### config.mk
export PLATFORM = asap7
export DESIGN_NAME = tff_counter_bank
export DESIGN_NICKNAME = d
export VERILOG_FILES = /design/src/rtl/tff_counter_bank.sv
export SDC_FILE = /design/constraint.sdc
export NUM_CORES = 1
export LEC_CHECK = 0
export ABC_AREA = 0
export BUFFER_PORTS_ARGS = -buffer_cell BUFx2_ASAP7_75t_R
export CAP_MARGIN = 20
export CELL_PAD_IN_SITES_DETAIL_PLACEMENT = 1
export CELL_PAD_IN_SITES_GLOBAL_PLACEMENT = 2
export CORE_MARGIN = 1
export CORE_UTILIZATION = 32
export CORNER = BC
export CTS_BUF_LIST = BUFx2_ASAP7_75t_R
export DETAILED_ROUTE_END_ITERATION = 10
export GPL_TIMING_DRIVEN = 0
export MAX_ROUTING_LAYER = M5
export PLACE_DENSITY_LB_ADDON = 0.1
export SLEW_MARGIN = 10
export SYNTH_ARGS = -nofsm -noshare
export SYNTH_HDL_FRONTEND = slang
export SYNTH_SLANG_ARGS = --single-unit
### constraint.sdc
# times in ps, capacitances in fF
create_clock -name clk -period 370 [get_ports clk]
set_input_delay 0 -clock clk [delete_from_list [all_inputs] [get_ports clk]]
set_output_delay 0 -clock clk [all_outputs]
set_load 1 [all_outputs]
### src/rtl/tff_counter_bank.sv
// Bank of WIDTH toggle flip-flops: per-bit T register, modulo up/down counter or parallel load.
// Registered wrap pulse plus a combinational terminal-count flag for cascading banks.
module tff_counter_bank #(
    parameter int unsigned     WIDTH     = 4,
    parameter longint unsigned MOD       = 64'd1 << WIDTH,
    parameter longint unsigned RESET_VAL = 0
) (
    input  logic             clk,
    input  logic             rst,
    input  logic             en,
    input  logic [1:0]       mode,
    input  logic [WIDTH-1:0] t,
    input  logic [WIDTH-1:0] d,
    output logic [WIDTH-1:0] q,
    output logic [WIDTH-1:0] qb,
    output logic             tc,
    output logic             wrap
);

    typedef enum logic [1:0] {
        ModeToggle = 2'b00,
        ModeUp     = 2'b01,
        ModeDown   = 2'b10,
        ModeLoad   = 2'b11
    } mode_e;

    // One extra bit so MOD = 2**WIDTH does not overflow the terminal value.
    localparam logic [WIDTH:0]   MaxCnt = (WIDTH + 1)'(MOD - 64'd1);
    localparam logic [WIDTH-1:0] RstVal = WIDTH'(RESET_VAL);

    logic [WIDTH-1:0] q_q, q_d;
    logic             wrap_q, wrap_d;
    logic [WIDTH:0]   q_ext;
    logic             at_top, at_zero, over_top;

    assign q_ext    = {1'b0, q_q};
    assign at_top   = (q_ext >= MaxCnt);
    assign over_top = (q_ext > MaxCnt);
    assign at_zero  = (q_q == '0);

    always_comb begin
        q_d    = q_q;
        wrap_d = 1'b0;
        if (en) begin
            unique case (mode)
                ModeToggle: q_d = q_q ^ t;
                ModeUp: begin
                    if (at_top) begin
                        q_d    = '0;
                        wrap_d = 1'b1;
                    end else begin
                        q_d = q_q + 1'b1;
                    end
                end
                ModeDown: begin
                    if (at_zero) begin
                        q_d    = MaxCnt[WIDTH-1:0];
                        wrap_d = 1'b1;
                    end else if (over_top) begin
                        // Out-of-range value is clamped into range without a wrap.
                        q_d = MaxCnt[WIDTH-1:0];
                    end else begin
                        q_d = q_q - 1'b1;
                    end
                end
                ModeLoad: q_d = d;
                default:  q_d = q_q;
            endcase
        end
    end

    always_ff @(posedge clk or negedge rst) begin
        if (!rst) begin
            q_q    <= RstVal;
            wrap_q <= 1'b0;
        end else begin
            q_q    <= q_d;
            wrap_q <= wrap_d;
        end
    end

    assign q    = q_q;
    assign qb   = ~q_q;
    assign wrap = wrap_q;
    assign tc   = en & (((mode == ModeUp) & at_top) | ((mode == ModeDown) & at_zero));

endmodule

Word level (Yosys, flattened, before mapping)

Cells that the tools add are included.

Add/subtract/negate cells: 2
Order comparisons: 2
Equality and inequality tests: 3
Mux-type cells: 8
Bitwise logic cells: 6
Reductions and logical operators: 2

Operators by type and width:

| kind                                                                   | count |
|---|---|
| 4-bit case mux with 4 select lines                                     | 1 |
| 4-bit two-way mux                                                      | 3 |
| 4-bit by 1-bit adder with 4-bit output (second input constant)         | 1 |
| 2-bit equality test (second input constant)                            | 2 |
| 4-bit greater-or-equal comparator (second input constant)              | 1 |
| 4-bit greater-than comparator (second input constant)                  | 1 |
| 4-bit zero test                                                        | 1 |
| 4-bit NOT                                                              | 1 |
| 4-bit by 1-bit subtractor with 4-bit output (second input constant)    | 1 |
| 4-bit XOR                                                              | 1 |
| 1-bit AND                                                              | 3 |
| 1-bit two-way mux                                                      | 3 |
| 2-bit by 1-bit equality test with 1-bit output (second input constant) | 1 |
| 2-bit zero test                                                        | 1 |
| 1-bit case mux with 2 select lines                                     | 1 |
| 1-bit OR                                                               | 1 |

Flip-flop bits (word level): 5
Input bits: 13
Output and inout port bits: 10
Logic and storage cells: 25

Longest topological paths before layout

Gate-level depths: netlist of the first run.

Depth after elaboration: 4
Gate-level depth with buffers: 5
Mapped depth without buffers: 4

Least setup slack after synthesis of the first run

No wires, ideal clock.

Kind: register to register
Start: register q_q[0], in the netlist q[0]
End: register wrap_q, in the netlist wrap
Arrival: 140.2 ps
Path slack: 214.9 ps
Stages on the path, launching flop included: 6
Path buffers: 1
Period minus slack after synthesis: 155.1 ps
Cell sequence: DFFASRHQNx1 > BUFx6f > OR3x2 > OR4x1 > INVx1 > OA21x2

Longest elaborated chain between the ends: 4

Ends and longest elaborated chain:

| what                                                                        | RTL line | RTL |
|---|---|---|
| from (decl)                                                                 | 31       | `logic [WIDTH-1:0] q_q, q_d;` |
| from (signal assigned)                                                      | 74       | `q_q <= RstVal;` |
| from (signal assigned)                                                      | 77       | `q_q <= q_d;` |
| 4-bit greater-or-equal comparator / 4-bit zero test (equally long branches) | 37, 39   |  |
| 1-bit two-way mux, on equally long branches                                 | 48, 56   |  |
| 1-bit case mux with 2 select lines (*)                                      | 45       | `unique case (mode)` |
| 1-bit two-way mux (*)                                                       | 44       | `if (en) begin` |
| to (signal assigned)                                                        | 78       | `wrap_q <= wrap_d;` |
| to (decl)                                                                   | 32       | `logic wrap_q, wrap_d;` |

Every way passes the cells marked *; elsewhere a longest branch is shown, timed or not.
A chain may end at the register's enable or synchronous reset.

Worst setup path after layout of the first run

Start: register q_q[0], in the netlist q[0]
End: output tc

Longest elaborated chain between the ends: 4

Ends and longest elaborated chain:

| what                                                                        | RTL line | RTL |
|---|---|---|
| 4-bit greater-or-equal comparator / 4-bit zero test (equally long branches) | 37, 39   |  |
| 1-bit AND                                                                   | 85       | `assign tc = en & (((mode == ModeUp) & at_top) \| ((mode == ModeDown) & at_zero));` |
| 1-bit OR (*)                                                                | 85       |  |
| 1-bit AND (*)                                                               | 85       |  |
| to (decl)                                                                   | 16       | `output logic tc,` |

Marked as above.

==> results of run 1 <==
[routing by layer]
| metal | wire, um | vias up | track usage |
|---|---|---|---|
| M3 | 74 | 29 | 0.0884 |
| M4 | 4 | 13 | 0.00686 |
| M2 | 71 | 349 | 0.0997 |
| M7 | 0 | - | - |
| M1 | - | 264 | - |
| M5 | 12 | 0 | 0.0403 |
| M6 | 0 | 0 | - |
[repair_timing]
action | 4_1_cts | 5_1_grt
gates resized for setup | 0 | 0
hold buffers | 5 | 0
endpoints found under the hold margin | 7 | 0
[metrics by stage]
stage,instance area (um^2),utilization
floorplan,7.79,-
global placement,10.2,0.461
detailed placement,10.2,0.461
CTS,10.8,0.490
global route,10.8,0.490
finish,10.8,0.490
[kinds of logic after synthesis]
family,after synthesis,share of synthesized area
AOI/OAI and AO/OA,14,0.226
DFF,5,0.249
buffers and inverters,16,0.169
other,1,0.00575
xor gates and xnor gates,5,0.109
and+or+nand+nor,20,0.241
[critical path: stages, from the launching register on]
cell         delay [ps]
DFFASRHQNx1          44
BUFx6f               20
OR3x2                29
OR4x1                27
INVx1                 7
OA21x2               16
BUFx2                13
[cells in the final DEF (no fill, tap or decap), types with 3 or more instances in the layout]
| cell | instances |
|---|---|
| INVx1 | 8 |
| AND2x2 | 3 |
| XNOR2x2 | 3 |
| TIEHIx1 | 5 |
| OA21x2 | 3 |
| DFFASRHQNx1 | 5 |
| BUFx6f | 5 |
| BUFx2 | 29 |
| AND3x1 | 5 |
| OR3x1 | 3 |
[where the power goes]
| group | total (mW) | leakage, nW | switching (mW) | internal, mW |
|---|---|---|---|---|
| Combinational | 0.0788 | 5.19 | 0.0327 | 0.0460 |
| Sequential | 0.0286 | 0.578 | 0.00483 | 0.0238 |
| Clock | 0.0222 | 0.174 | 0.00809 | 0.0141 |
| Total | 0.130 | 5.94 | 0.0457 | 0.0839 |
[how the worst max path moves through the flow]
stage / start / to / slack [ps] / depth (start not counted)
floorplan: q[0] / wrap / 215 / 5
detailed placement: q[0] / wrap / 213 / 5
global placement: q[0] / wrap / 213 / 5
global route: q[0] / tc / 179 / 6
finish: q[0] / tc / 186 / 6
CTS: q[0] / tc / 184 / 6
[sequential cells by signal, summed over array words and instances (netlist names)]
name	count
wrap	1
q	4
[cell type report]
| class | count | area share |
|---|---|---|
| buffer | 6 | 0.0741 |
| tap | 34 | 0.0916 |
| inverter | 10 | 0.0445 |
| sequential | 5 | 0.175 |
| tie | 5 | 0.0202 |
| multi-input combinational | 39 | 0.406 |
| clock buffer | 4 | 0.0270 |
| timing repair buffer | 24 | 0.162 |
==> results by group, run 1 <==
Outcome
  – Status: complete, no violations

Synthesis
  – Syn Inst Count: 61
  – Top-count cell post-synth: INVx1
  – Syn Area/Cell: 0.125 um^2
  – Top cells by area, synth: DFFASRHQNx1, BUFx6f, XNOR2x2
  – Mapped cell area: 7.61 um^2
  – Ys Warns: 1
  – FFs w/ async S/R, synth: 1.00
  – Yosys top cell by area: DFFASRHQNx1
  – Seq/Total Area, Yosys: 0.249
  – #FFs+latches synth: 5
  – Most frequent cells after synthesis: INVx1, AND3x1, BUFx6f, DFFASRHQNx1
  – Synth top area share: 0.249
  – Yosys cell types: 27
  – Synth Flop Type: DFFASRHQNx1

STA
  – Hold WS: 3.27 ps
  – Rel. slew slack: 0.855
  – Setup ws final: 186 ps
  – Setup_tns: 0 ps
  – Period minus WS final: 184 ps
  – Final Cycle Share: 0.499
  – Max Fclk: 5420 MHz
  – Max-slew violation count: 0
  – Final Hold Fails: 0
  – Skew final: 0.943 ps
  – Slew @ Worst Pin: 46.5 ps
  – Final setup vio count: 0
  – RSZ-0062 raised after global routing: no

Global route
  – First-pass GRT wire length: 286 um
  – Gr ovfl total: 0
  – Vias in the first global route: 688
  – Total Routing Usage GR: 0.0621
  – Largest net degree at the start of global routing: 10

Place
  – Gpl congestion: 0.481
  – Post-detail-place hpwl: 137 um
  – Pre-CTS WS: 213 ps
  – Count of input and output buffers: 19
  – Placed insts: 118

Final layout
  – Seq. cell area: 1.90 um^2
  – Area growth syn-to-layout: 42.1%
  – Layout cell share with drive strength beyond 1: 0.570
  – Layout Nets: 107
  – Layout filler cell count: 177
  – Fin cells: 127
  – Number of antenna diodes: 0
  – Multi-input gate area: 4.39 um^2

Power
  – Pwr dens: 12,000 nW/um^2
  – Worst vdd ir: 0.00348 V
  – Static Leak: 5.94 nW
  – Final Power: 130 uW

Clocking
  – Root Driver: BUFx2
  – CTS max path bufs: 2
  – Num CTS Buffers: 3
  – Post-CTS setup buffer count: 0
  – H-tree Lvls: 1
  – Clk slew on worst S/H paths: 9 ps
  – Clk sinks: 5
  – CTS tree: built
  – Worst-Skew Late Latency: 26 ps

Route
  – Routed WL: 162 um
  – Initial DRC count: 18
  – Final ANT Viol Nets: 0
  – Pre-Repair DR Iteration Count: 2
  – DR vias: 655
  – WL/cell: 1.28 um
  – Vias per inst: 5.16
  – # DRC: 0

Critical path
  – Critical R2R Launch: q[0]
  – Crit path DAT: 184 ps
  – Startpoint Class: register
  – Worst Path Max Fanout: 9
  – CP required: 370 ps
  – Reg-to-reg endpoint: wrap
  – CP Capture Type: output port
  – Setup CP Type: reg -> out
  – Worst Reg-to-Reg Cells: 5
  – Worst R2R Setup Slack: 212 ps

Job
  – Total of max-cap violations: 0

Floorplanning
  – DIE AREA: 47.3 um^2
  – Core ar.: 22.1 um^2
  – Die Span X: 6.88 um
  – Initial core utilization: 0.345
  – IO Count: 23
  – Rows: 17
  – Die H: 6.88 um

Worst hold path
  – Worst hold path class: in -> async
Note: power is estimated with default switching activity, not from simulation.
==> run 2, diff against run 1 <==
Settings changed: CORE_UTILIZATION 32 to 27.
Clock period 370 ps to 160 ps, I/O delays scaled along.
==> run 2 against run 1 <==
The run now ends with negative setup slack unresolved. Register-to-register slack worse by 220 ps. Critical path depth did not move. Utilization fell by 5.9 points. Sequential power grew 140%. Highest routed layer unchanged. Die area increased by 13%. Via count is 2.0% higher. Global-route usage rose by 0.17 points. First-iteration DRC count shrank 56%. Sequential share of layout area is 1.2 points lower. Largest cell class unchanged. Combinational power increased to 2.7 times the previous value. Design area grew 7.1%. Worst setup slack worse by 190 ps.
==> results by group, run 2 (same netlist as run 1, synthesis figures left out) <==
Outcome
  – Status: complete, but fails checks
  – Violated checks: negative setup slack

Power
  – Pwr dens: 28,400 nW/um^2 (+140%)
  – Static Leak: 6.53 nW (+10%)
  – Worst vdd ir: 0.00771 V (+120%)

Clocking
  – Root Driver: BUFx2
  – Worst-Skew Late Latency: 26 ps (about the same)
  – CTS tree: built
  – CTS max path bufs: 2 (unchanged)
  – H-tree Lvls: 1 (unchanged)
  – Num CTS Buffers: 3 (unchanged)
  – Clk sinks: 5 (unchanged)
  – Clk slew on worst S/H paths: 9 ps (about the same)

Critical path
  – Worst R2R Setup Slack: -8 ps (-220 ps)
  – Startpoint Class: register
  – CP required: 172 ps (-198 ps)
  – Critical R2R Launch: q[0]
  – Crit path DAT: 180 ps (-4 ps)
  – CP Capture Type: register
  – Worst Reg-to-Reg Cells: 6 (+1)
  – Worst Path Max Fanout: 3 (-6)
  – Setup CP Type: reg -> reg
  – Reg-to-reg endpoint: q[1]

Final layout
  – Commonest non-fill, non-tap cell in the layout: BUFx2
  – Multi-input gate area: 4.51 um^2 (+2.7%)
  – Post-layout util: 0.431 (-0.0591)
  – Area growth syn-to-layout: 52.3%
  – Number of antenna diodes: 0 (unchanged)
  – Layout filler cell count: 194 (+9.6%)
  – Fin cells: 137 (+7.9%)
  – Layout cell share with drive strength beyond 1: 0.606 (+0.0362)
  – Layout Nets: 113 (+5.6%)
  – Most frequent cells in the layout: BUFx2, INVx1, BUFx3
  – Max FFs per register: 4 (unchanged)
  – Finished Cell Area: 11.6 um^2 (+7.1%)
  – Seq. cell area: 1.90 um^2 (unchanged)

STA
  – Period minus WS final: 168 ps
  – Final setup vio count: 3 (+3)
  – Max-slew violation count: 0 (unchanged)
  – Max Fclk: 5950 MHz
  – Skew final: 0.978 ps (+0.0350 ps)
  – Rel. slew slack: 0.855 (about the same)
  – Setup ws final: -7.96 ps (-194 ps)
  – Setup_tns: -17.4 ps (-17.4 ps)
  – RSZ-0062 raised after global routing: yes
  – Slew @ Worst Pin: 46.5 ps (+0.0277 ps)
  – Final Cycle Share: 1.05
  – Final Hold Fails: 0 (unchanged)

Place
  – Count of input and output buffers: 19 (unchanged)
  – Post-detail-place hpwl: 139 um (+1.4%)
  – Placed insts: 122 (+3.4%)
  – Gpl congestion: 0.488 (+1.4%)
  – Placed cell areas: 10.3 um^2 (+1.1%)

Floorplanning
  – Initial core utilization: 0.283 (-0.0618)
  – Die Span X: 7.31 um (+6.3%)
  – Die H: 7.31 um (+6.3%)
  – DIE AREA: 53.4 um^2 (+13%)
  – Core ar.: 26.9 um^2 (+22%)
  – IO Count: 23 (unchanged)
  – Rows: 19 (+2)

Job
  – Total of max-cap violations: 0 (unchanged)

Route
  – Pre-Repair DR Iteration Count: 4 (+2)
  – Initial DRC count: 8 (-10)
  – DR vias: 668 (+2.0%)
  – Vias per inst: 4.88 (-5.5%)
  – # DRC: 0 (unchanged)
  – Final ANT Viol Nets: 0 (unchanged)
  – WL/cell: 1.36 um (+7.0%)
  – Routed WL: 187 um (+15%)

Global route
  – Gr ovfl total: 0 (unchanged)
  – Total Routing Usage GR: 0.0638 (+0.00172)
  – Largest net degree at the start of global routing: 10 (unchanged)
  – First-pass GRT wire length: 321 um (+12%)
  – Vias in the first global route: 754 (+9.6%)

Worst hold path
  – Worst hold path class: in -> async
## run 2: layout make-up
cell class	instances	area share
Multi-Input combinational cell	39	0.389
Timing Repair Buffer	33	0.235
Sequential cell	5	0.164
Tap cell	38	0.0956
Inverter	10	0.0415
Buffer	3	0.0314
Clock buffer	4	0.0252
Tie cell	5	0.0189
## run 2: layer usage
metal	up-vias	part of all wire	wire, um	GRT usage
M1	276	-	-	-
M2	349	0.37	70	0.0941
M3	29	0.48	90	0.0986
M4	14	0.064	12	0.0146
M5	0	0.070	13	0.0324
M6	0	0	0	-
M7	-	0	0	-
## run 2: worst max path at each step
stage               start  cells after the start  slack (ps)   end
floorplan            q[0]                      5           5  wrap
global placement     q[0]                      5           2  wrap
detailed placement   q[0]                      5           2  wrap
CTS                  q[2]                      6         -14    tc
global route         q[0]                      6         -13  q[1]
finish               q[0]                      6          -8  q[1]
## run 2: timing repair
item | 4_1_cts | 5_1_grt
resized for setup | 5 | 0
hold buffers | 5 | 0
endpoints found under the hold margin | 7 | 0
setup endpoints to repair | 1 | 5
setup buffers | 9 | 0
pin swaps | 5 | 5
## run 2: power breakdown
group,total [mW],internal (mW),switching (mW)
clock,0.0518,0.0327,0.0191
sequential,0.0680,0.0550,0.0130
combinational,0.209,0.127,0.0828
total,0.329,0.214,0.115
## run 2: per-stage QoR
stage                     hold slack, ps  worst slack, ps  total power [mW]
after floorplan                    -16.9             4.87             0.208
after CTS                           2.75            -13.5             0.354
final                               2.79            -7.96             0.329
after global placement              2.00             2.47             0.247
after detailed placement            1.45             2.45             0.249
after global routing                2.65            -13.4             0.344
## run 2: worst max-delay path, cell delays in order (launching register included)
cell	delay [ps]
DFFASRHQNx1	49
BUFx6f	19
BUFx6f	12
XNOR2x2	21
OR2x2	14
AND4x1	20
AO221x2	17
==> run 3, diff against run 2 <==
==> constraint.sdc (replaced) <==
# times in ps, capacitances in fF
create_clock -name clk -period 160 [get_ports clk]
set_input_delay 16 -clock clk [delete_from_list [all_inputs] [get_ports clk]]
set_output_delay 16 -clock clk [all_outputs]
set_load 1 [all_outputs]
==> run 3 against run 2 <==
The run still ends with negative setup slack unresolved. Power grew 3.4%. Maximum frequency shrank 7.8%. Register-to-register slack lost 3 ps. Sequential share of layout area is essentially flat. Largest power group unchanged. Global-route usage shrank 0.22 points. Clock-buffer cell count is the same. Sequential cell count is the same. Critical path depth shrank 1. Combinational power grew 6%. Via count grew 1.0%. Clock power is essentially flat.
==> results by group, run 3 (same netlist as run 1, synthesis figures left out) <==
Route
  – M4 wire length: 11 um (-8.3%)
  – Final ANT Viol Nets: 0 (unchanged)
  – M2 WL: 71 um (+1.4%)
  – M3 wire length: 87 um (-3.3%)
  – Vias per inst: 5.00 (+2.5%)
  – Initial DRC count: 9 (+1)
  – # DRC: 0 (unchanged)
  – WL/cell: 1.36 um (-0.15%)
  – Pre-Repair DR Iteration Count: 3 (-1)
  – Routed WL: 184 um (-1.6%)
  – DR vias: 675 (+1.0%)

Power
  – Worst vdd ir: 0.00794 V (+3.0%)
  – Static Leak: 6.63 nW (+1.5%)
  – Pwr dens: 29,300 nW/um^2 (+3.2%)

Critical path
  – Worst R2R Setup Slack: -11 ps (-3 ps)
  – Setup CP Type: reg -> out
  – Reg-to-reg endpoint: q[1]
  – Startpoint Class: register
  – Worst Reg-to-Reg Cells: 6 (unchanged)
  – Setup crit start: q[0]
  – CP required: 144 ps (-28 ps)
  – Worst Path Max Fanout: 3 (unchanged)
  – Crit path DAT: 166 ps (-14 ps)
  – CP Capture Type: output port
  – Critical R2R Launch: q[0]

Floorplanning
  – Die H: 7.31 um (unchanged)
  – Die Span X: 7.31 um (unchanged)
  – Initial core utilization: 0.283 (unchanged)
  – Core ar.: 26.9 um^2 (unchanged)
  – DIE AREA: 53.4 um^2 (unchanged)
  – Rows: 19 (unchanged)
  – IO Count: 23 (unchanged)

Outcome
  – Violated checks: negative setup slack
  – Status: complete, but fails checks

Clocking
  – CTS tree: built
  – CTS max path bufs: 2 (unchanged)
  – Clk slew on worst S/H paths: 9 ps (about the same)
  – Clk sinks: 5 (unchanged)
  – Worst-Skew Late Latency: 26 ps (about the same)
  – Root Driver: BUFx2
  – Num CTS Buffers: 3 (unchanged)
  – H-tree Lvls: 1 (unchanged)

Final layout
  – Commonest non-fill, non-tap cell in the layout: BUFx2
  – Number of antenna diodes: 0 (unchanged)
  – Layout Nets: 111 (-1.8%)
  – Max FFs per register: 4 (unchanged)
  – Layout filler cell count: 191 (-1.5%)
  – Most frequent cells in the layout: BUFx2, INVx1, BUFx6f, BUFx3
  – Layout cell share with drive strength beyond 1: 0.608 (+0.00219)
  – Area growth syn-to-layout: 52.7%
  – Finished Cell Area: 11.6 um^2 (+0.25%)

Place
  – Gpl congestion: 0.488 (unchanged)
  – Placed cell areas: 10.3 um^2 (unchanged)
  – Count of input and output buffers: 19 (unchanged)
  – Post-detail-place hpwl: 139 um (unchanged)

Global route
  – Total Routing Usage GR: 0.0616 (-0.00221)
  – First-pass GRT wire length: 310 um (-3.4%)
  – Largest net degree at the start of global routing: 10 (unchanged)
  – Vias in the first global route: 734 (-2.7%)
  – Gr ovfl total: 0 (unchanged)

STA
  – Rel. slew slack: 0.855 (about the same)
  – Period minus WS final: 182 ps (+14.3 ps)
  – Skew final: 0.938 ps (-0.0405 ps)
  – Hold WS: 7.27 ps (+4.48 ps)
  – Final Hold Fails: 0 (unchanged)
  – Max-slew violation count: 0 (unchanged)
  – Final Cycle Share: 1.14 (+0.0893)
  – RSZ-0062 raised after global routing: yes
  – Final setup vio count: 4 (+1)
  – Slew @ Worst Pin: 46.3 ps (-0.267 ps)
  – Max Fclk: 5490 MHz (-7.8%)
  – Setup ws final: -22.3 ps (-14.3 ps)

Job
  – Total of max-cap violations: 0 (unchanged)

Worst hold path
  – Worst hold path class: in -> async
run 3: layout make-up:
type | count | area (um^2) | area share
Tap cell | 38 | 1.11 | 0.0954
Sequential cell | 5 | 1.90 | 0.163
Multi-Input combinational cell | 39 | 4.51 | 0.388
Buffer | 3 | 0.365 | 0.0314
Timing Repair Buffer | 31 | 2.73 | 0.235
Clock buffer | 4 | 0.292 | 0.0251
Tie cell | 5 | 0.219 | 0.0188
Inverter | 10 | 0.510 | 0.0439
run 3: metal layers:
| layer | track usage | part of all wire |
|---|---|---|
| M2 | 0.0912 | 0.39 |
| M3 | 0.0962 | 0.47 |
| M4 | 0.0114 | 0.060 |
| M5 | 0.0324 | 0.076 |
| M6 | - | 0 |
| M7 | - | 0 |
run 3: how the worst max path moves through the flow:
stage,endpoint,slack [ps],depth (start not counted)
after floorplan,tc,4,5
after global placement,tc,-12,6
after detailed placement,tc,-12,6
after CTS,tc,-30,6
after global routing,tc,-28,5
final,tc,-22,5
run 3: what timing repair did:
| item | in CTS | in global routing |
|---|---|---|
| pin swaps | 4 | 6 |
| resized for setup | 9 | 6 |
| hold buffers | 2 | 0 |
| setup buffers | 7 | 3 |
| cloned | 0 | 0 |
| endpoints found under the hold margin | 5 | 0 |
| endpoints found under the setup margin | 1 | 6 |
run 3: power by group:
group / internal, mW / switching [mW] / total [mW]
Sequential: 0.0550 / 0.0129 / 0.0679
Clock: 0.0327 / 0.0192 / 0.0519
Combinational: 0.135 / 0.0860 / 0.221
run 3: metrics by stage:
stage	setup slack, ps	power (mW)	cells	util	setup TNS [ps]
after CTS	-29.5	0.343	135	0.432	-58.2
after floorplan	3.78	0.208	65	-	0
after global placement	-12.5	0.247	122	0.383	-12.5
final	-22.3	0.341	135	0.432	-41.5
after detailed placement	-12.5	0.249	122	0.383	-12.5
after global routing	-27.7	0.354	135	0.432	-65.4
run 3: critical path, stage by stage, from the launching register on:
cell and delay (ps):
DFFASRHQNx1 48, OR3x2 30, OR4x1 26, INVx1 7
OA21x2 16, BUFx3 13
